This design was run with modified .lib files in place of the original ASAP7 PDK's. Gate delays, capacitances and power were changed (see the excerpt below), so these are not the results of the original ASAP7. The PDK's .lef, .gds and wire RC files are unchanged.

## src/rtl/control_sequencer.sv

```systemverilog
// Microsequencer for the 8-bit CPU: decodes IR opcode and T-state into bus strobes,
// with early instruction termination, run/pause stepping and a sticky halt.
module control_sequencer #(
  parameter int OPCODE_W  = 4,
  parameter int T_STATES  = 6,
  parameter bit EARLY_END = 1'b1
) (
  input  logic                        clk,
  input  logic                        rst_n,
  input  logic                        run,
  input  logic [OPCODE_W-1:0]         opcode,
  input  logic                        flag_c,
  input  logic                        flag_z,
  output logic                        pc_enable,
  output logic                        pc_out,
  output logic                        pc_load,
  output logic                        mar_load,
  output logic                        ram_out,
  output logic                        ram_in,
  output logic                        ir_load,
  output logic                        ir_out,
  output logic                        reg_a_load,
  output logic                        reg_a_out,
  output logic                        reg_b_load,
  output logic                        alu_out,
  output logic                        alu_sub,
  output logic                        flags_load,
  output logic                        out_reg_load,
  output logic                        hlt,
  output logic                        instr_done,
  output logic [$clog2(T_STATES)-1:0] t_state
);

  localparam int TW = $clog2(T_STATES);

  if (T_STATES < 5) begin : g_t_states_check
    $error("control_sequencer: T_STATES must be >= 5");
  end

  localparam logic [OPCODE_W-1:0] OP_LDA = OPCODE_W'(1);
  localparam logic [OPCODE_W-1:0] OP_ADD = OPCODE_W'(2);
  localparam logic [OPCODE_W-1:0] OP_SUB = OPCODE_W'(3);
  localparam logic [OPCODE_W-1:0] OP_STA = OPCODE_W'(4);
  localparam logic [OPCODE_W-1:0] OP_LDI = OPCODE_W'(5);
  localparam logic [OPCODE_W-1:0] OP_JMP = OPCODE_W'(6);
  localparam logic [OPCODE_W-1:0] OP_JC  = OPCODE_W'(7);
  localparam logic [OPCODE_W-1:0] OP_JZ  = OPCODE_W'(8);
  localparam logic [OPCODE_W-1:0] OP_OUT = OPCODE_W'(14);
  localparam logic [OPCODE_W-1:0] OP_HLT = OPCODE_W'(15);

  localparam logic [TW-1:0] T0   = TW'(0);
  localparam logic [TW-1:0] T1   = TW'(1);
  localparam logic [TW-1:0] T2   = TW'(2);
  localparam logic [TW-1:0] T3   = TW'(3);
  localparam logic [TW-1:0] T4   = TW'(4);
  localparam logic [TW-1:0] TMAX = TW'(T_STATES - 1);

  logic [TW-1:0] last_step;
  logic [TW-1:0] t_next;
  logic          hlt_next;
  logic          active;
  logic          wrap;

  // Gating with rst_n keeps strobes quiet while reset is asserted.
  assign active = rst_n && run && !hlt;

  always_comb begin
    case (opcode)
      OP_LDA, OP_STA:                               last_step = T3;
      OP_ADD, OP_SUB:                               last_step = T4;
      OP_LDI, OP_JMP, OP_JC, OP_JZ, OP_OUT, OP_HLT: last_step = T2;
      default:                                      last_step = T1;
    endcase
  end

  always_comb begin
    pc_enable    = 1'b0;
    pc_out       = 1'b0;
    pc_load      = 1'b0;
    mar_load     = 1'b0;
    ram_out      = 1'b0;
    ram_in       = 1'b0;
    ir_load      = 1'b0;
    ir_out       = 1'b0;
    reg_a_load   = 1'b0;
    reg_a_out    = 1'b0;
    reg_b_load   = 1'b0;
    alu_out      = 1'b0;
    alu_sub      = 1'b0;
    flags_load   = 1'b0;
    out_reg_load = 1'b0;
    instr_done   = 1'b0;
    if (active) begin
      instr_done = (t_state == last_step);
      if (t_state == T0) begin
        pc_out   = 1'b1;
        mar_load = 1'b1;
      end else if (t_state == T1) begin
        ram_out   = 1'b1;
        ir_load   = 1'b1;
        pc_enable = 1'b1;
      end else begin
        // Steps past an opcode's last active step fall through with no strobes.
        case (opcode)
          OP_LDA: begin
            if (t_state == T2) begin ir_out = 1'b1;  mar_load   = 1'b1; end
            if (t_state == T3) begin ram_out = 1'b1; reg_a_load = 1'b1; end
          end
          OP_ADD, OP_SUB: begin
            if (t_state == T2) begin ir_out = 1'b1;  mar_load   = 1'b1; end
            if (t_state == T3) begin ram_out = 1'b1; reg_b_load = 1'b1; end
            if (t_state == T4) begin
              alu_out    = 1'b1;
              reg_a_load = 1'b1;
              flags_load = 1'b1;
              alu_sub    = (opcode == OP_SUB);
            end
          end
          OP_STA: begin
            if (t_state == T2) begin ir_out = 1'b1;    mar_load = 1'b1; end
            if (t_state == T3) begin reg_a_out = 1'b1; ram_in   = 1'b1; end
          end
          OP_LDI: if (t_state == T2) begin ir_out = 1'b1; reg_a_load = 1'b1; end
          OP_JMP: if (t_state == T2) begin ir_out = 1'b1; pc_load = 1'b1; end
          OP_JC:  if (t_state == T2 && flag_c) begin ir_out = 1'b1; pc_load = 1'b1; end
          OP_JZ:  if (t_state == T2 && flag_z) begin ir_out = 1'b1; pc_load = 1'b1; end
          OP_OUT: if (t_state == T2) begin reg_a_out = 1'b1; out_reg_load = 1'b1; end
          default: ;
        endcase
      end
    end
  end

  // The >= compares recover cleanly if the opcode changes mid-instruction.
  assign wrap = EARLY_END ? ((t_state >= last_step) || (t_state >= TMAX))
                          : (t_state >= TMAX);

  always_comb begin
    t_next   = t_state;
    hlt_next = hlt;
    if (run && !hlt) begin
      t_next = wrap ? T0 : t_state + TW'(1);
      if (opcode == OP_HLT && t_state == T2) hlt_next = 1'b1;
    end
  end

  always_ff @(posedge clk or negedge rst_n) begin
    if (!rst_n) begin
      t_state <= '0;
      hlt     <= 1'b0;
    end else begin
      t_state <= t_next;
      hlt     <= hlt_next;
    end
  end

endmodule

```

## config.mk

```make
export PLATFORM = asap7
export DESIGN_NAME = control_sequencer
export DESIGN_NICKNAME = d
export VERILOG_FILES = /design/src/rtl/control_sequencer.sv
export SDC_FILE = /design/constraint.sdc
export NUM_CORES = 1
export LEC_CHECK = 0
export ABC_CLOCK_PERIOD_IN_PS = 290
export BC_NLDM_LIB_FILES = /design/modified/asap7sc7p5t_AO_RVT_FF_nldm_211120.lib /design/modified/asap7sc7p5t_INVBUF_RVT_FF_nldm_220122.lib /design/modified/asap7sc7p5t_OA_RVT_FF_nldm_211120.lib /design/modified/asap7sc7p5t_SIMPLE_RVT_FF_nldm_211120.lib /design/modified/asap7sc7p5t_SEQ_RVT_FF_nldm_220123.lib
export BUFFER_PORTS_ARGS = -buffer_cell BUFx2_ASAP7_75t_R
export CAP_MARGIN = 10
export CORE_MARGIN = 1.2
export CORE_UTILIZATION = 25
export CORNER = BC
export CTS_CLUSTER_DIAMETER = 8
export DETAILED_ROUTE_END_ITERATION = 12
export PLACE_DENSITY = 0.49
export SLEW_MARGIN = 20
export SYNTH_ARGS = -nofsm -noshare
export SYNTH_HDL_FRONTEND = slang
export SYNTH_SLANG_ARGS = --single-unit
```

## constraint.sdc

```tcl
# times in ps, capacitances in fF
create_clock -name clk -period 290 [get_ports clk]
set_clock_uncertainty 10 [all_clocks]
set_input_delay 29 -clock clk [delete_from_list [all_inputs] [get_ports clk]]
set_output_delay 29 -clock clk [all_outputs]
set_load 0.5 [all_outputs]
```

## asap7_excerpts/config.mk

```make
# From asap7/config.mk (excerpt)
# The design's config.mk overrides what is set with ?=.
export DONT_USE_CELLS          = *x1p*_ASAP7* *xp*_ASAP7*
export DONT_USE_CELLS          += SDF* ICG*
export IO_PLACER_H             ?= M4
export IO_PLACER_V             ?= M5
export PLACE_DENSITY ?= 0.60
export MIN_ROUTING_LAYER       ?= M2
export MIN_CLK_ROUTING_LAYER   ?= M4
export MAX_ROUTING_LAYER       ?= M7
```

## asap7_excerpts/tech.lef

```lef
# From asap7/lef/asap7_tech_1x_201209.lef (excerpt)
LAYER M2
  TYPE ROUTING ;
  DIRECTION HORIZONTAL ;
  WIDTH 0.018 ;
  PITCH 0.045 0.036 ;
END M2
LAYER M3
  TYPE ROUTING ;
  DIRECTION VERTICAL ;
  PITCH 0.036 ;
  WIDTH 0.018 ;
END M3
LAYER M4
  TYPE ROUTING ;
  DIRECTION HORIZONTAL ;
  PITCH 0.048 ;
  WIDTH 0.024 ;
END M4
LAYER M5
  TYPE ROUTING ;
  DIRECTION VERTICAL ;
  PITCH 0.048 ;
  WIDTH 0.024 ;
END M5
LAYER M6
  TYPE ROUTING ;
  DIRECTION HORIZONTAL ;
  PITCH 0.064 ;
  WIDTH 0.032 ;
END M6
LAYER M7
  TYPE ROUTING ;
  DIRECTION VERTICAL ;
  PITCH 0.064 ;
  WIDTH 0.032 ;
  TYPE ROUTING ;
  DIRECTION VERTICAL ;
END M7
# From asap7/lef/asap7sc7p5t_28_R_1x_220121a.lef (excerpt)
SITE asap7sc7p5t
  CLASS CORE ;
  SIZE 0.054 BY 0.270 ;
END asap7sc7p5t
```

## asap7_excerpts/setRC.tcl

```tcl
# From asap7/setRC.tcl (excerpt)
# kohm/um and fF/um, for estimates until the routed wires are extracted.
set_layer_rc -layer M2 -resistance 4.62311E-02 -capacitance 1.84542E-01
set_layer_rc -layer M3 -resistance 3.63251E-02 -capacitance 1.53955E-01
set_layer_rc -layer M4 -resistance 2.03083E-02 -capacitance 1.89434E-01
set_layer_rc -layer M5 -resistance 1.93005E-02 -capacitance 1.71593E-01
set_layer_rc -layer M6 -resistance 1.18619E-02 -capacitance 1.76146E-01
set_layer_rc -layer M7 -resistance 1.25311E-02 -capacitance 1.47030E-01
set_wire_rc -signal -resistance 3.23151E-02 -capacitance 1.73323E-01
set_wire_rc -clock -resistance 5.13971E-02 -capacitance 1.44549E-01
```

## asap7_excerpts/modified/cells.lib

```liberty
/* modified .lib: these are not the original PDK's values */
/* Excerpt of the modified library that the flow read. It holds, for a selection of cell families,
   the type with the most instances after synthesis (run 1). Some cells of the worst setup path
   after synthesis (run 1) are included. Delay tables are given for some arcs of that path, cut to
   the rows and columns near its slews and loads. The other tables are samples, cut to their first
   index points. All files have the units and conditions of the first. Everything else is left out.
   */
/* /design/modified/asap7sc7p5t_AO_RVT_FF_nldm_211120.lib (modified) */
library (asap7sc7p5t_AO_RVT_FF_nldm_211120) {
  delay_model : table_lookup;
  capacitive_load_unit (1,ff);
  leakage_power_unit : "1pW";
  time_unit : "1ps";
  voltage_unit : "1V";
  input_threshold_pct_fall : 50;
  input_threshold_pct_rise : 50;
  nom_voltage : 0.77;
  output_threshold_pct_fall : 50;
  output_threshold_pct_rise : 50;
  slew_lower_threshold_pct_fall : 10;
  slew_lower_threshold_pct_rise : 10;
  slew_upper_threshold_pct_fall : 90;
  slew_upper_threshold_pct_rise : 90;
  lu_table_template (delay_template_7x7_x1) {
    variable_1 : input_net_transition;
    variable_2 : total_output_net_capacitance;
  }
  power_lut_template (power_template_7x7_x1) {
    variable_1 : input_transition_time;
    variable_2 : total_output_net_capacitance;
  }
  cell (AO21x1_ASAP7_75t_R) {
    area : 0.08748;
    leakage_power () {
      value : 142.706;
    }
    pin (Y) {
      direction : output;
      function : "(A1 * A2) + (B)";
      max_capacitance : 46.08;
      timing () {
        related_pin : "A1";
        timing_sense : positive_unate;
        timing_type : combinational;
        cell_rise (delay_template_7x7_x1) {
          index_1 ("5, 10, 20");
          index_2 ("0.72, 1.44");
          values ( \
            "15.628, 18.511", \
            "16.7408, 19.6285", \
            "18.5831, 21.5237" \
          );
        }
      }
      internal_power () {
        related_pin : "B";
        when : "(!A1 * !A2)";
        rise_power (power_template_7x7_x1) {
          index_1 ("5, 10");
          index_2 ("0.72, 1.44, 2.88");
          values ( \
            "0.115844, 0.121293, 0.12602", \
            "0.110281, 0.114766, 0.119658" \
          );
        }
      }
    }
    pin (A1) {
      direction : input;
      capacitance : 0.905212;
    }
    pin (A2) {
      direction : input;
      capacitance : 0.925893;
    }
    pin (B) {
      direction : input;
      capacitance : 0.926316;
    }
  }
}
/* /design/modified/asap7sc7p5t_INVBUF_RVT_FF_nldm_220122.lib (modified) */
library (asap7sc7p5t_INVBUF_RVT_FF_nldm_211120) {
  lu_table_template (delay_template_7x7_x1) {
    variable_1 : input_net_transition;
    variable_2 : total_output_net_capacitance;
  }
  cell (BUFx2_ASAP7_75t_R) {
    area : 0.0729;
    leakage_power () {
      value : 114.812;
    }
    pin (Y) {
      direction : output;
      function : "A";
      max_capacitance : 92.16;
    }
    pin (A) {
      direction : input;
      capacitance : 0.669369;
    }
  }
  cell (BUFx3_ASAP7_75t_R) {
    area : 0.08748;
    pin (Y) {
      direction : output;
      function : "A";
      max_capacitance : 92.16;
      timing () {
        related_pin : "A";
        timing_sense : positive_unate;
        timing_type : combinational;
        cell_rise (delay_template_7x7_x1) {
          index_1 ("10, 20, 40");
          index_2 ("5.76, 11.52");
          values ( \
            "25.6134, 33.3087", \
            "29.5719, 37.2048", \
            "34.8877, 42.6545" \
          );
        }
      }
    }
    pin (A) {
      direction : input;
      capacitance : 0.804475;
    }
  }
  cell (INVx1_ASAP7_75t_R) {
    area : 0.04374;
    leakage_power () {
      value : 47.6197;
    }
    pin (Y) {
      direction : output;
      function : "!A";
      max_capacitance : 46.08;
      timing () {
        related_pin : "A";
        timing_sense : negative_unate;
        timing_type : combinational;
        cell_rise (delay_template_7x7_x1) {
          index_1 ("5, 10");
          index_2 ("0.72, 1.44");
          values ( \
            "7.25876, 10.0188", \
            "9.32443, 12.3691" \
          );
        }
      }
    }
    pin (A) {
      direction : input;
      capacitance : 0.868319;
    }
  }
}
/* /design/modified/asap7sc7p5t_OA_RVT_FF_nldm_211120.lib (modified) */
library (asap7sc7p5t_OA_RVT_FF_nldm_211120) {
  lu_table_template (delay_template_7x7_x1) {
    variable_1 : input_net_transition;
    variable_2 : total_output_net_capacitance;
  }
  power_lut_template (power_template_7x7_x1) {
    variable_1 : input_transition_time;
    variable_2 : total_output_net_capacitance;
  }
  cell (OA211x2_ASAP7_75t_R) {
    area : 0.11664;
    leakage_power () {
      value : 96.6856;
    }
    pin (Y) {
      direction : output;
      function : "(A1 * B * C) + (A2 * B * C)";
      max_capacitance : 92.16;
      timing () {
        related_pin : "A1";
        timing_sense : positive_unate;
        timing_type : combinational;
        cell_rise (delay_template_7x7_x1) {
          index_1 ("5, 10, 20");
          index_2 ("1.44, 2.88, 5.76");
          values ( \
            "30.9744, 35.5896, 43.2122", \
            "33.2459, 37.708, 45.3672", \
            "37.6194, 42.1898, 49.8202" \
          );
        }
      }
      internal_power () {
        related_pin : "C";
        when : "(!A1 * A2 * B)";
        rise_power (power_template_7x7_x1) {
          index_1 ("5, 10, 20");
          index_2 ("1.44, 2.88");
          values ( \
            "0.200753, 0.206001", \
            "0.198891, 0.203962", \
            "0.196581, 0.200864" \
          );
        }
      }
    }
    pin (A1) {
      direction : input;
      capacitance : 0.627753;
    }
    pin (A2) {
      direction : input;
      capacitance : 0.661686;
    }
    pin (B) {
      direction : input;
      capacitance : 0.50694;
    }
    pin (C) {
      direction : input;
      capacitance : 0.518823;
    }
  }
}
/* /design/modified/asap7sc7p5t_SIMPLE_RVT_FF_nldm_211120.lib (modified) */
library (asap7sc7p5t_SIMPLE_RVT_FF_nldm_250407) {
  lu_table_template (delay_template_7x7) {
    variable_1 : input_net_transition;
    variable_2 : total_output_net_capacitance;
  }
  cell (AND2x2_ASAP7_75t_R) {
    area : 0.08748;
    cell_leakage_power : 103.27;
    leakage_power () {
      value : 103.27;
    }
    pin (Y) {
      direction : output;
      function : "(A * B)";
      max_capacitance : 92.16;
      timing () {
        related_pin : "A";
        timing_sense : positive_unate;
        timing_type : combinational;
        cell_rise (delay_template_7x7) {
          index_1 ("20, 40");
          index_2 ("2.88, 5.76");
          values ( \
            "30.4557, 37.0916", \
            "34.3747, 41.1284" \
          );
        }
      }
    }
    pin (A) {
      direction : input;
      capacitance : 0.757806;
    }
    pin (B) {
      direction : input;
      capacitance : 0.773195;
    }
  }
  cell (AND3x1_ASAP7_75t_R) {
    area : 0.08748;
    pin (Y) {
      direction : output;
      function : "(A * B * C)";
      max_capacitance : 46.08;
      timing () {
        related_pin : "C";
        timing_sense : positive_unate;
        timing_type : combinational;
        cell_rise (delay_template_7x7) {
          index_1 ("10, 20, 40");
          index_2 ("0.72, 1.44, 2.88, 5.76");
          values ( \
            "27.2401, 31.2186, 38.0341, 50.2613", \
            "29.074, 33.0657, 39.8996, 52.1494", \
            "31.7164, 35.8197, 42.7698, 55.2088" \
          );
        }
      }
    }
    pin (A) {
      direction : input;
      capacitance : 0.875451;
    }
    pin (B) {
      direction : input;
      capacitance : 0.820679;
    }
    pin (C) {
      direction : input;
      capacitance : 0.864859;
    }
  }
  cell (NAND2x1_ASAP7_75t_R) {
    area : 0.08748;
    cell_leakage_power : 61.3392;
    leakage_power () {
      value : 61.3392;
    }
    pin (Y) {
      direction : output;
      function : "(!A) + (!B)";
      max_capacitance : 46.08;
      timing () {
        related_pin : "A";
        timing_sense : negative_unate;
        timing_type : combinational;
        cell_rise (delay_template_7x7) {
          index_1 ("5, 10");
          index_2 ("0.72, 1.44");
          values ( \
            "7.75494, 9.7572", \
            "9.39398, 11.4082" \
          );
        }
      }
    }
    pin (A) {
      direction : input;
      capacitance : 1.56452;
    }
    pin (B) {
      direction : input;
      capacitance : 1.5668;
    }
  }
  cell (NOR2x1_ASAP7_75t_R) {
    area : 0.08748;
    cell_leakage_power : 76.6077;
    leakage_power () {
      value : 76.6077;
    }
    pin (Y) {
      direction : output;
      function : "(!A * !B)";
      max_capacitance : 46.08;
      timing () {
        related_pin : "A";
        timing_sense : negative_unate;
        timing_type : combinational;
        cell_rise (delay_template_7x7) {
          index_1 ("5, 10");
          index_2 ("0.72, 1.44, 2.88");
          values ( \
            "6.38392, 8.16131, 11.6376", \
            "7.53061, 9.36473, 12.8585" \
          );
        }
      }
    }
    pin (A) {
      direction : input;
      capacitance : 1.13302;
    }
    pin (B) {
      direction : input;
      capacitance : 1.14836;
    }
  }
  cell (OR3x1_ASAP7_75t_R) {
    area : 0.08748;
    cell_leakage_power : 110.666;
    leakage_power () {
      value : 110.666;
    }
    pin (Y) {
      direction : output;
      function : "(A) + (B) + (C)";
      max_capacitance : 46.08;
      timing () {
        related_pin : "A";
        timing_sense : positive_unate;
        timing_type : combinational;
        cell_rise (delay_template_7x7) {
          index_1 ("5, 10");
          index_2 ("0.72, 1.44");
          values ( \
            "10.4848, 12.6694", \
            "11.9618, 14.1492" \
          );
        }
      }
    }
    pin (A) {
      direction : input;
      capacitance : 0.647158;
    }
    pin (B) {
      direction : input;
      capacitance : 0.607055;
    }
    pin (C) {
      direction : input;
      capacitance : 0.639805;
    }
  }
  cell (TIEHIx1_ASAP7_75t_R) {
    area : 0.04374;
    cell_leakage_power : 0.735119;
    leakage_power () {
      value : 0.735119;
    }
    pin (H) {
      direction : output;
      function : "1";
    }
  }
  cell (XNOR2x2_ASAP7_75t_R) {
    area : 0.16038;
    cell_leakage_power : 217.655;
    leakage_power () {
      value : 217.655;
    }
    pin (Y) {
      direction : output;
      function : "(A * B) + (!A * !B)";
      max_capacitance : 92.16;
      timing () {
        related_pin : "A";
        timing_sense : non_unate;
        timing_type : combinational;
        cell_rise (delay_template_7x7) {
          index_1 ("5, 10, 20");
          index_2 ("1.44, 2.88");
          values ( \
            "19.9059, 22.0826", \
            "21.0151, 23.197", \
            "22.9564, 25.1355" \
          );
        }
      }
    }
    pin (A) {
      direction : input;
      capacitance : 1.43938;
    }
    pin (B) {
      direction : input;
      capacitance : 1.34907;
    }
  }
}
/* /design/modified/asap7sc7p5t_SEQ_RVT_FF_nldm_220123.lib (modified) */
library (asap7sc7p5t_SEQ_RVT_FF_nldm_220123) {
  lu_table_template (delay_template_7x7) {
    variable_1 : input_net_transition;
    variable_2 : total_output_net_capacitance;
  }
  power_lut_template (passive_power_template_7x1) {
    variable_1 : input_transition_time;
  }
  cell (DFFASRHQNx1_ASAP7_75t_R) {
    area : 0.37908;
    leakage_power () {
      value : 207.831;
    }
    pin (QN) {
      direction : output;
      function : "IQN";
      max_capacitance : 46.08;
      timing () {
        related_pin : "CLK";
        timing_sense : non_unate;
        timing_type : rising_edge;
        cell_rise (delay_template_7x7) {
          index_1 ("5, 10");
          index_2 ("1.44, 2.88, 5.76");
          values ( \
            "41.2853, 47.2315, 57.1031", \
            "42.841, 48.7901, 58.6596" \
          );
        }
      }
    }
    pin (CLK) {
      direction : input;
      capacitance : 0.709444;
      internal_power () {
        when : "(!D * !RESETN * !SETN * !QN)";
        rise_power (passive_power_template_7x1) {
          index_1 ("5, 10, 20");
          values ( \
            "0.23415, 0.230762, 0.22748" \
          );
        }
      }
    }
    pin (D) {
      direction : input;
      capacitance : 0.879035;
    }
    pin (RESETN) {
      direction : input;
      capacitance : 1.1321;
    }
    pin (SETN) {
      direction : input;
      capacitance : 1.64189;
    }
    ff (IQN,IQNN) {
      clear : "!SETN";
      clocked_on : "CLK";
      next_state : "!D";
      preset : "!RESETN";
    }
  }
}
```

The following results are with the modified .lib, not the original.
Cells and area after synthesis (run 1), for the excerpt's cell types
{"cell_type": "AO21x1", "count": 12, "area_um2": 1.050}
{"cell_type": "AND2x2", "count": 9, "area_um2": 0.787}
{"cell_type": "AND3x1", "count": 9, "area_um2": 0.787}
{"cell_type": "OR3x1", "count": 8, "area_um2": 0.700}
{"cell_type": "OA211x2", "count": 7, "area_um2": 0.816}
{"cell_type": "BUFx2", "count": 6, "area_um2": 0.437}
{"cell_type": "INVx1", "count": 6, "area_um2": 0.262}
{"cell_type": "DFFASRHQNx1", "count": 4, "area_um2": 1.516}
{"cell_type": "BUFx3", "count": 4, "area_um2": 0.350}
{"cell_type": "NAND2x1", "count": 4, "area_um2": 0.350}
{"cell_type": "NOR2x1", "count": 3, "area_um2": 0.262}
{"cell_type": "XNOR2x2", "count": 2, "area_um2": 0.321}
{"cell_type": "TIEHIx1", "count": 1, "area_um2": 0.044}
{"cell_type": "other types (17)", "count": 29, "area_um2": 3.397}
{"cell_type": "total", "count": 104, "area_um2": 11.081}

Slew, load and delay along the worst setup path after synthesis (run 1)
No wires, ideal clock.
{"block": "synth_launch", "kind": "register to output", "launch_clk_at_ps": 0.0}
{"cell_type": "DFFASRHQNx1", "arc": "CLK->QN", "edges": "rise->rise", "input_transition_ps": 0.0, "load_cap_fF": 2.48, "cell_delay_ps": 44.0, "t_out_ps": 44.0}
{"cell_type": "BUFx3", "arc": "A->Y", "edges": "rise->rise", "input_transition_ps": 25.4, "load_cap_fF": 8.06, "cell_delay_ps": 34.1, "t_out_ps": 78.1}
{"cell_type": "AND2x2", "arc": "A->Y", "edges": "rise->rise", "input_transition_ps": 28.2, "load_cap_fF": 4.96, "cell_delay_ps": 36.9, "t_out_ps": 115.0}
{"cell_type": "AND3x1", "arc": "C->Y", "edges": "rise->rise", "input_transition_ps": 29.0, "load_cap_fF": 3.25, "cell_delay_ps": 42.8, "t_out_ps": 157.8}
{"cell_type": "AND3x1", "arc": "C->Y", "edges": "rise->rise", "input_transition_ps": 37.2, "load_cap_fF": 0.62, "cell_delay_ps": 30.8, "t_out_ps": 188.6}
{"cell_type": "OA211x2", "arc": "A1->Y", "edges": "rise->rise", "input_transition_ps": 14.0, "load_cap_fF": 0.50, "cell_delay_ps": 32.1, "t_out_ps": 220.6}
{"block": "synth_path_end", "arrival_time_ps": 220.6, "required_ps": 251.0, "path_slack_ps": 30.4}

The following results are with the modified .lib, not the original.
==> results of run 1 <==
repair_timing:
| item | CTS | global route |
|---|---|---|
| hold buffers | 1 | 0 |
| setup buffers | 6 | 3 |
| pin swaps | 6 | 4 |
| hold endpoints to repair | 4 | 0 |
| cloned | 0 | 0 |
| setup endpoints to repair | 5 | 10 |
| resized for setup | 6 | 9 |
power by group through the flow:
stage / registers [mW] / clock network (mW) / logic (mW)
global placement: 0.0283 / 0 / 0.163
detailed placement: 0.0282 / 0 / 0.163
floorplan: 0.0279 / 0 / 0.123
CTS: 0.0286 / 0.0206 / 0.180
global route: 0.0297 / 0.0218 / 0.201
finish: 0.0291 / 0.0202 / 0.192
layout make-up:
type                       count  area, sq um  area share
tap                           48         1.40      0.0825
tie                            4        0.175      0.0103
multi-input combinational     77         8.46       0.498
timing repair buffer          53         4.65       0.274
sequential                     4         1.52      0.0893
clock buffer                   3        0.219      0.0129
inverter                      10        0.554      0.0326
how the worst min path moves through the flow:
stage	depth (start not counted)	end	start
floorplan	0	hlt	rst_n
detailed placement	2	hlt	rst_n
global route	3	hlt	rst_n
CTS	3	hlt	rst_n
finish	3	hlt	rst_n
global placement	2	t_state[1]	rst_n
cells by family after synthesis:
family | Yosys count | synth area share
flip-flops | 4 | 0.137
AND/OR/NAND/NOR | 49 | 0.437
buffers and inverters | 22 | 0.147
XOR/XNOR | 3 | 0.0434
AO/OA/AOI/OAI | 25 | 0.232
other | 1 | 0.00395
sequential cells by signal (all words and copies together), names as in the netlist:
register and count:
hlt 1, t_state 3
stage by stage:
step	utilization	hold WS, ps	instance area, sq um	power, mW	worst slack, ps
after floorplan	-	1.76	11.2	0.151	30.4
after global placement	0.353	46.7	15.1	0.191	5.28
after detailed placement	0.353	46.7	15.1	0.191	6.46
after CTS	0.376	13.8	16.0	0.229	-30.0
after global routing	0.398	15.6	17.0	0.252	-27.6
final	0.398	16.3	17.0	0.241	-18.9
worst max-delay path: stages (launching register included):
cell and delay [ps]:
DFFASRHQNx1 52, INVx2 15, AND4x2 46, AND3x4 35, AO21x1 19, AND5x2 41
BUFx3 20
synthesized netlist by cell type:
| library cell | count |
|---|---|
| INVx2 | 3 |
| AND5x1 | 3 |
| AND3x2 | 1 |
| BUFx3 | 4 |
| AND5x2 | 1 |
| XOR2x2 | 1 |
| XNOR2x2 | 2 |
| INVx1 | 6 |
| AND4x2 | 1 |
| DFFASRHQNx1 | 4 |
| OR3x1 | 8 |
| AND3x1 | 9 |
| NOR2x1 | 3 |
| TIEHIx1 | 1 |
| AOI21x1 | 1 |
| OA211x2 | 7 |
| BUFx2 | 6 |
| AO32x1 | 2 |
| OAI21x1 | 1 |
| OR4x1 | 2 |
| OR2x2 | 2 |
| BUFx6f | 2 |
| AND3x4 | 1 |
| OA21x2 | 1 |
| INVx6 | 1 |
| NAND2x1 | 4 |
| AO21x1 | 12 |
| AND2x2 | 9 |
| AND4x1 | 5 |
| AO22x1 | 1 |
layer usage:
layer	global-route usage	part of all wire	up-vias
M6	0	0	0
M5	0.0166	0.040	0
M2	0.117	0.41	632
M1	-	-	463
M3	0.0911	0.45	58
M7	0	0	-
M4	0.0195	0.085	14
==> reports/metrics.csv, run 1 <==
stage,metric,value,unit
clocking,clk-insertion-delay-late,40,ps
clocking,clock-sinks,4,
route,drtAntennaViolNets,0,
clocking,clock-root-buffer,BUFx2,
route,firstDrtPassIters,2,
clocking,numCtsBuffers,3,
setup_path,crit_type,reg -> out,
die,ios,29,
route,m2Wirelength,136,um
global_routing,grt_usage,0.0502,
finish,drive_above_1_share,0.583,
timing,tns,-50.9,ps
flow_run,drv_cap,0,
place,place_inst,186,
setup_path,timing.rr.start,t_state[2],
timing,hold_viol,0,
timing,finalWorstPathRequiredPeriod,309,ps
synthesis,yosys_warnings,1,
global_routing,grt_pass1_wl,515,um
power_and_ir_drop,p_comb_frac,0.796,
timing,worst_slack,-18.9,ps
timing,worst_slew_pin_slew,60.0,ps
timing,layout_worst_path_cycle_share,1.07,
die,dieArea,82.0,sq um
route,wl_per_cell,1.65,um
finish,finalNonFillerCells,199,
route,route.m3.wl,149,um
route,wl_m4,28,um
die,core_area,42.7,sq um
finish,final_common_cell,BUFx2,
setup_path,cp-end-kind,output pin,
power_and_ir_drop,internal-power,0.122,mW
power_and_ir_drop,vdd_drop_max,1850,uV
setup_path,critPathCapture,reg_a_load,
place,gp_congestion,0.487,
die,die_w,9.06,um
place,io_buffers,28,
setup_path,r2r_slack,32,ps
setup_path,reg2reg_to,t_state[1],
die,row_count,24,
finish,nNetsFinal,162,
finish,fillCellCount,247,
synthesis,ys_types,30,
power_and_ir_drop,power_density,14200,nW/um^2
finish,area_growth,53.2,%
timing,setup_viol,6,
synthesis,syn_avg_cell_area,0.107,sq um
route,drt_iter0_drc,39,
power_and_ir_drop,power_frac_clock,0.084,
setup_path,cp.required,251,ps
power_and_ir_drop,power.leakage,14.7,nW
clocking,cts_buffer_depth,2,
synthesis,synth_top_cell_by_area,DFFASRHQNx1,
die,die_h,9.06,um
power_and_ir_drop,pwr-share-seq,0.121,
run_status,status,"complete, but fails checks",
synthesis,ys_top_cells_by_area,"DFFASRHQNx1 14%, AO21x1 9.5%, OA211x2 7.4%, AND2x2 7.1%, AND3x1 7.1%",
setup_path,r2r_cells,6,
timing,maxSlewViolCount,0,
global_routing,grt_pass1_vias,1046,
synthesis,synth-seq-cells,4,
global_routing,grt_max_degree,17,
timing,fmax,3240,MHz
setup_path,path_max_fanout,2,
clocking,clk_pin_slew,12,ps
power_and_ir_drop,p_sw,0.119,mW
worst_hold_path,hp-class,in -> async,
finish,n_antenna_cell,0,
timing,slew_headroom,0.813,
global_routing,grt_overflow,0,
timing,rsz0062_at_grt,yes,
synthesis,syn_inst,104,
clocking,cts-htree-levels,1,
setup_path,start_kind,flip-flop,
clocking,cts_tree,built,
die,start_util,0.260,
setup_path,cp-startpoint,t_state[2],
route,drcViolationCount,0,
finish,final_cell_mix,"28 x BUFx2, 21 x BUFx3, 12 x AO21x1",
synthesis,synth_area,11.1,sq um
synthesis,synth.top_cell.area_share,0.137,
route,postRouteWirelength,328,um
synthesis,yosysSeqAreaShare,0.137,
place,hpwlAfterDp,248,um
run_status,failed_checks,negative setup slack,
setup_path,arrival,270,ps
power_and_ir_drop,p_sw_frac,0.495,
route,num_vias,1167,
route,vias_per_cell,5.86,
(Power assumes the default switching activity.)
==> inputs of run 2 (changes only) <==
==> constraint.sdc (replaced) <==
# times in ps, capacitances in fF
create_clock -name clk -period 290 [get_ports clk]
set_clock_uncertainty 10 [all_clocks]
set_input_delay 58 -clock clk [delete_from_list [all_inputs] [get_ports clk]]
set_output_delay 58 -clock clk [all_outputs]
set_load 0.5 [all_outputs]
The following results are with the modified .lib, not the original.
==> run 2 against run 1 <==
Compared with the run above:
- the run still ends with negative setup slack unresolved
- setup slack got worse by 25 ps
- power increased by 9.1%
- non-clock buffer count increased by 22
==> reports/metrics.csv, run 2 (synthesis gave the netlist of run 1 again) <==
stage,metric,value,unit,change
run_status,status,"complete, but fails checks",,
run_status,failed_checks,negative setup slack,,
place,hpwlAfterDp,284,um,+15%
die,core_area,42.7,sq um,unchanged
global_routing,grt_use_m2,0.118,,+0.00136
route,drcViolationCount,0,,unchanged
timing,timing.hold.ws,27.5,ps,+11.2 ps
timing,rsz0062_at_grt,yes,,
timing,worst_slew_pin_slew,51.3,ps,-8.67 ps
place,place_ws,-40.2,ps,-46.7 ps
clocking,cts-htree-levels,1,,unchanged
die,die_h,9.06,um,unchanged
setup_path,r2r_cells,8,,+2
finish,drive_above_1_share,0.647,,+0.0646
timing,worst_slack,-44.0,ps,-25.2 ps
finish,nNetsFinal,184,,+14%
global_routing,grt_overflow,0,,unchanged
route,firstDrtPassIters,3,,+1
timing,finalWorstPathRequiredPeriod,334,ps,+25.2 ps
clocking,clk-insertion-delay-late,40,ps,about the same
power_and_ir_drop,power_density,13900,nW/um^2,-2.1%
timing,maxSlewViolCount,0,,unchanged
route,drt_iter0_drc,34,,-13%
die,die_w,9.06,um,unchanged
finish,regArea,1.52,sq um,unchanged
route,m2Wirelength,134,um,-1.5%
clocking,cts_buffer_depth,2,,unchanged
route,route.m3.wl,172,um,+15%
flow_run,drv_cap,0,,unchanged
setup_path,start_kind,flip-flop,,
setup_path,arrival,266,ps,-4 ps
finish,regMostFlops,t_state,,
timing,setup_viol,16,,+10
global_routing,grt_usage,0.0561,,+0.00594
power_and_ir_drop,power_frac_clock,0.076,,-0.008
global_routing,use_m3,0.119,,+0.0277
finish,n_antenna_cell,0,,unchanged
power_and_ir_drop,power.leakage,17.2,nW,+17%
setup_path,path_max_fanout,3,,+1
global_routing,use_m4,0.0159,,-0.00360
route,postRouteWirelength,347,um,+5.8%
power_and_ir_drop,vdd_drop_max,2700,uV,+46%
die,dieArea,82.0,sq um,unchanged
power_and_ir_drop,pwr-share-seq,0.117,,-0.004
die,ios,29,,unchanged
clocking,cts_hold_buf,0,,-1
place,gp_congestion,0.518,,+6.3%
route,drtAntennaViolNets,0,,unchanged
power_and_ir_drop,p_sw,0.125,mW,+4.6%
timing,slew_headroom,0.840,,+0.0271
power_and_ir_drop,p_sw_frac,0.474,,-0.0206
timing,hold_viol,0,,unchanged
worst_hold_path,hp-class,in -> async,,
clocking,clk_pin_slew,12,ps,about the same
timing,fmax,2990,MHz,-7.5%
route,num_vias,1275,,+9.3%
global_routing,grt.busiest_layer,M3,,
finish,fillCellCount,250,,+1.2%
global_routing,grt_max_degree,11,,-6
finish,largest_reg_flops,3,,unchanged
finish,multi_input_area,8.12,sq um,-4.0%
die,start_util,0.260,,unchanged
route,wl_m4,29,um,+3.6%
route,wl_per_cell,1.57,um,-4.7%
clocking,clock-root-buffer,BUFx2,,
power_and_ir_drop,internal-power,0.138,mW,+14%
finish,final_common_cell,BUFx3,,
setup_path,cp.required,222,ps,-29 ps
clocking,cts_tree,built,,
timing,tns,-414,ps,-364 ps
finish,final_cell_mix,"45 x BUFx3, 22 x BUFx2, 12 x AO21x1",,
setup_path,r2r_slack,13,ps,-19 ps
die,row_count,24,,unchanged
setup_path,crit_type,reg -> out,,
route,vias_per_cell,5.77,,-1.6%
finish,top_regs,"t_state: 3 flops, hlt: 1 flops",,
global_routing,grt_pass1_wl,582,um,+13%
finish,area_growth,70.7,%,
clocking,numCtsBuffers,3,,unchanged
setup_path,reg2reg_to,t_state[1],,
setup_path,cp-end-kind,output pin,,
clocking,clock-sinks,4,,unchanged
setup_path,timing.rr.start,t_state[1],,
timing,layout_worst_path_cycle_share,1.15,,+0.0867
power_and_ir_drop,p_comb_frac,0.807,,+0.011
global_routing,grt_pass1_vias,1231,,+18%
place,io_buffers,28,,unchanged
[run 2: cell count changes in the layout (fill, tap and decap cells not counted), sizes merged]
| cell | previous run | this run |
|---|---|---|
| BUF | 56 | 78 |
[run 2: critical path, stage by stage (launching register included)]
cell	delay, ps
DFFASRHQNx1	53
INVx2	16
AND4x2	46
AND3x4	34
AO21x1	19
AND5x2	37
BUFx3	20
[run 2: power groups by stage]
stage | combinational (mW) | sequential (mW) | clock (mW)
floorplan | 0.123 | 0.0279 | 0
global placement | 0.170 | 0.0295 | 0
detailed placement | 0.171 | 0.0297 | 0
CTS | 0.191 | 0.0313 | 0.0203
global route | 0.223 | 0.0313 | 0.0218
finish | 0.212 | 0.0307 | 0.0199
[run 2: how the worst max path moves through the flow]
| stage | start | slack [ps] | cells past startpoint | to |
|---|---|---|---|---|
| 3_3_place_gp | opcode[2] | -39 | 7 | reg_a_load |
| 6_report | t_state[2] | -44 | 6 | reg_a_load |
| 3_5_place_dp | opcode[2] | -40 | 8 | instr_done |
| 4_1_cts | t_state[2] | -44 | 6 | reg_a_load |
| 2_1_floorplan | opcode[2] | -4 | 6 | reg_a_load |
| 5_1_grt | t_state[1] | -53 | 6 | reg_a_out |
[run 2: timing repair]
action / CTS / global route
cloned: 1 / 0
resized for setup: 23 / 6
setup buffers: 9 / 6
pin swaps: 5 / 6
endpoints found under the setup margin: 15 / 15
[run 2: layer usage]
layer	share of wire	vias up
M7	0	-
M6	0	0
M5	0.029	0
M4	0.084	15
M3	0.50	77
M2	0.39	676
M1	-	507
[run 2: per-stage QoR]
stage	area, sq um	util	std cells	power [mW]
after floorplan	11.3	-	107	0.151
after global placement	16.4	0.384	202	0.200
after global routing	18.9	0.443	221	0.276
final	18.9	0.443	221	0.263
after CTS	18.2	0.426	215	0.243
after detailed placement	16.4	0.384	202	0.201
[run 2: layout make-up]
class	count	share of cell area
Timing Repair Buffer	75	0.365
Inverter	10	0.0308
Sequential cell	4	0.0802
Tie cell	4	0.00925
Tap cell	48	0.0740
Clock buffer	3	0.0116
Multi-Input combinational cell	77	0.429
==> inputs of run 3 (changes only) <==
--- a/config.mk
+++ b/config.mk
@@ -7,14 +7,14 @@
 export LEC_CHECK = 0
 export ABC_CLOCK_PERIOD_IN_PS = 290
 export BC_NLDM_LIB_FILES = /design/modified/asap7sc7p5t_AO_RVT_FF_nldm_211120.lib /design/modified/asap7sc7p5t_INVBUF_RVT_FF_nldm_220122.lib /design/modified/asap7sc7p5t_OA_RVT_FF_nldm_211120.lib /design/modified/asap7sc7p5t_SIMPLE_RVT_FF_nldm_211120.lib /design/modified/asap7sc7p5t_SEQ_RVT_FF_nldm_220123.lib
-export BUFFER_PORTS_ARGS = -buffer_cell BUFx2_ASAP7_75t_R
 export CAP_MARGIN = 10
 export CORE_MARGIN = 1.2
 export CORE_UTILIZATION = 25
 export CORNER = BC
 export CTS_CLUSTER_DIAMETER = 8
 export DETAILED_ROUTE_END_ITERATION = 12
-export PLACE_DENSITY = 0.49
+export DONT_BUFFER_PORTS = 1
+export PLACE_DENSITY = 0.43
 export SLEW_MARGIN = 20
 export SYNTH_ARGS = -nofsm -noshare
 export SYNTH_HDL_FRONTEND = slang
The following results are with the modified .lib, not the original.
==> run 3 against run 2 <==
Compared with the run above:
- the run still ends with negative setup slack unresolved
- sequential cell count unchanged
- wire length decreased by 5.2%
- final cell count decreased by 24%
- clock-buffer cell count unchanged
- worst hold slack got worse by 19 ps
- clock power increased by 3%
- non-clock buffer count decreased by 52
- combinational power decreased by 22%
- die area unchanged
- largest power group unchanged
- highest routed layer unchanged
==> reports/metrics.csv, run 3 (synthesis gave the netlist of run 1 again) <==
stage,metric,value,unit,change
die,core_area,42.7,sq um,unchanged
route,drt_iter0_drc,20,,-41%
timing,layout_worst_path_cycle_share,1.07,,-0.0841
global_routing,grt_pass1_vias,967,,-21%
route,num_vias,1049,,-18%
timing,setup_viol,6,,-10
die,ios,29,,unchanged
setup_path,crit_slowest_cell,DFFASRHQNx1,,
setup_path,path_max_fanout,3,,unchanged
run_status,status,"complete, but fails checks",,
die,die_w,9.06,um,unchanged
die,start_util,0.260,,unchanged
finish,largest_reg_flops,3,,unchanged
finish,drive_above_1_share,0.479,,-0.168
route,m2Wirelength,127,um,-5.2%
place,hpwlAfterDp,245,um,-14%
finish,top_regs,"t_state: 3 flops, hlt: 1 flops",,
clocking,cts_buffer_depth,2,,unchanged
finish,regMostFlops,t_state,,
setup_path,r2r_cells,7,,-1
finish,n_antenna_cell,0,,unchanged
finish,nNetsFinal,132,,-28%
setup_path,arrival,242,ps,-24 ps
flow_run,drv_cap,0,,unchanged
timing,worst_slew_pin_slew,56.3,ps,+4.93 ps
timing,worst_slack,-19.6,ps,+24.4 ps
clocking,clk-insertion-delay-late,40,ps,about the same
route,firstDrtPassIters,3,,unchanged
clocking,numCtsBuffers,3,,unchanged
clocking,clock-root-buffer,BUFx2,,
worst_hold_path,hp-class,in -> async,,
global_routing,grt_usage,0.0487,,-0.00739
timing,finalWorstPathRequiredPeriod,310,ps,-24.4 ps
route,drtAntennaViolNets,0,,unchanged
power_and_ir_drop,power.leakage,12.4,nW,-28%
setup_path,start_kind,flip-flop,,
setup_path,max_stage_delay,49,ps,-4 ps
die,row_count,24,,unchanged
route,postRouteWirelength,329,um,-5.2%
setup_path,crit_type,reg -> out,,
place,place_inst,155,,-23%
global_routing,grt_overflow,0,,unchanged
timing,slew_headroom,0.824,,-0.0154
setup_path,cp-end-kind,output pin,,
power_and_ir_drop,power_density,15300,nW/um^2,+9.7%
setup_path,r2r_slack,13,ps,about the same
timing,hold_viol,0,,unchanged
clocking,clk_pin_slew,13,ps,about the same
clocking,cts_tree,built,,
timing,maxSlewViolCount,0,,unchanged
route,wl_m4,31,um,+6.9%
route,wl_per_cell,1.95,um,+24%
global_routing,grt_max_degree,18,,+7
route,route.m3.wl,160,um,-7.0%
finish,final_common_cell,BUFx3,,
place,io_buffers,0,,-100%
timing,timing.hold.ws,8.34,ps,-19.2 ps
finish,area_growth,29.2,%,
global_routing,grt_pass1_wl,492,um,-15%
die,die_h,9.06,um,unchanged
run_status,failed_checks,negative setup slack,,
die,dieArea,82.0,sq um,unchanged
power_and_ir_drop,vdd_drop_max,2400,uV,-11%
clocking,cts-htree-levels,1,,unchanged
finish,finalNonFillerCells,169,,-24%
timing,rsz0062_at_grt,yes,,
route,vias_per_cell,6.21,,+7.6%
place,gp_congestion,0.495,,-4.5%
timing,fmax,3230,MHz,+7.9%
setup_path,path_cells,"INVx2, AND4x2, AND3x4, AO21x1, AND5x2",,
finish,final_cell_mix,"17 x BUFx3, 12 x AO21x1, 8 x OR3x1, 8 x AND3x1, 7 x OA211x2",,
setup_path,cp.required,222,ps,about the same
route,drcViolationCount,0,,unchanged
clocking,clock-sinks,4,,unchanged
## run 3: cell types whose count changed in the layout (fill, tap and decap cells not counted), sizes merged
cell | before | now
BUF | 78 | 26
## run 3: timing repair
action	CTS	global route
setup endpoints to repair	9	8
hold buffers	1	0
pin swaps	5	9
hold endpoints to repair	4	0
setup buffers	8	2
gates resized for setup	8	4
## run 3: cell type report
type | count | area (sq um)
tie | 4 | 0.175
fill | 228 | 28.4
clock buffer | 3 | 0.219
tap | 48 | 1.40
inverter | 10 | 0.569
multi-input combinational | 77 | 8.18
sequential | 4 | 1.52
timing repair buffer | 23 | 2.26
## run 3: path summary, 6_finish.rpt
check                             end        from
max                        reg_a_load  t_state[2]
max reg2reg                t_state[1]  t_state[2]
min reg2reg                t_state[1]  t_state[1]
max in group asynchronous  t_state[1]       rst_n
min in group clk           t_state[2]         run
min                               hlt       rst_n
## run 3: per-layer routing
| layer | global-route usage | share of wire |
|---|---|---|
| M2 | 0.106 | 0.39 |
| M3 | 0.0987 | 0.49 |
| M4 | 0.0175 | 0.094 |
| M5 | 0.0123 | 0.030 |
| M6 | 0 | 0 |
| M7 | 0 | 0 |
## run 3: worst max-delay path: cells and delay by family, from the launching register on
family,cells,cell delay (ps)
AND/OR/NAND/NOR,3,118
flip-flops,1,49
AO/OA/AOI/OAI,1,19
buffers and inverters,1,14
## run 3: through the flow
step / util / setup TNS (ps) / worst slack, ps / total power, mW / instance area [sq um]
floorplan: - / -3.55 / -3.55 / 0.151 / 11.3
global placement: 0.295 / 0 / 3.45 / 0.172 / 12.6
detailed placement: 0.295 / 0 / 4.44 / 0.173 / 12.6
CTS: 0.327 / -78.3 / -19.5 / 0.214 / 13.9
global route: 0.335 / -103 / -25.6 / 0.228 / 14.3
finish: 0.335 / -66.7 / -19.6 / 0.218 / 14.3
## run 3: power breakdown
part / leakage [nW] / switching [mW] / internal, mW / total (mW)
sequential: 0.477 / 0.0122 / 0.0202 / 0.0323
combinational: 11.8 / 0.0850 / 0.0805 / 0.166
clock: 0.172 / 0.0108 / 0.00964 / 0.0204
total: 12.4 / 0.108 / 0.110 / 0.218
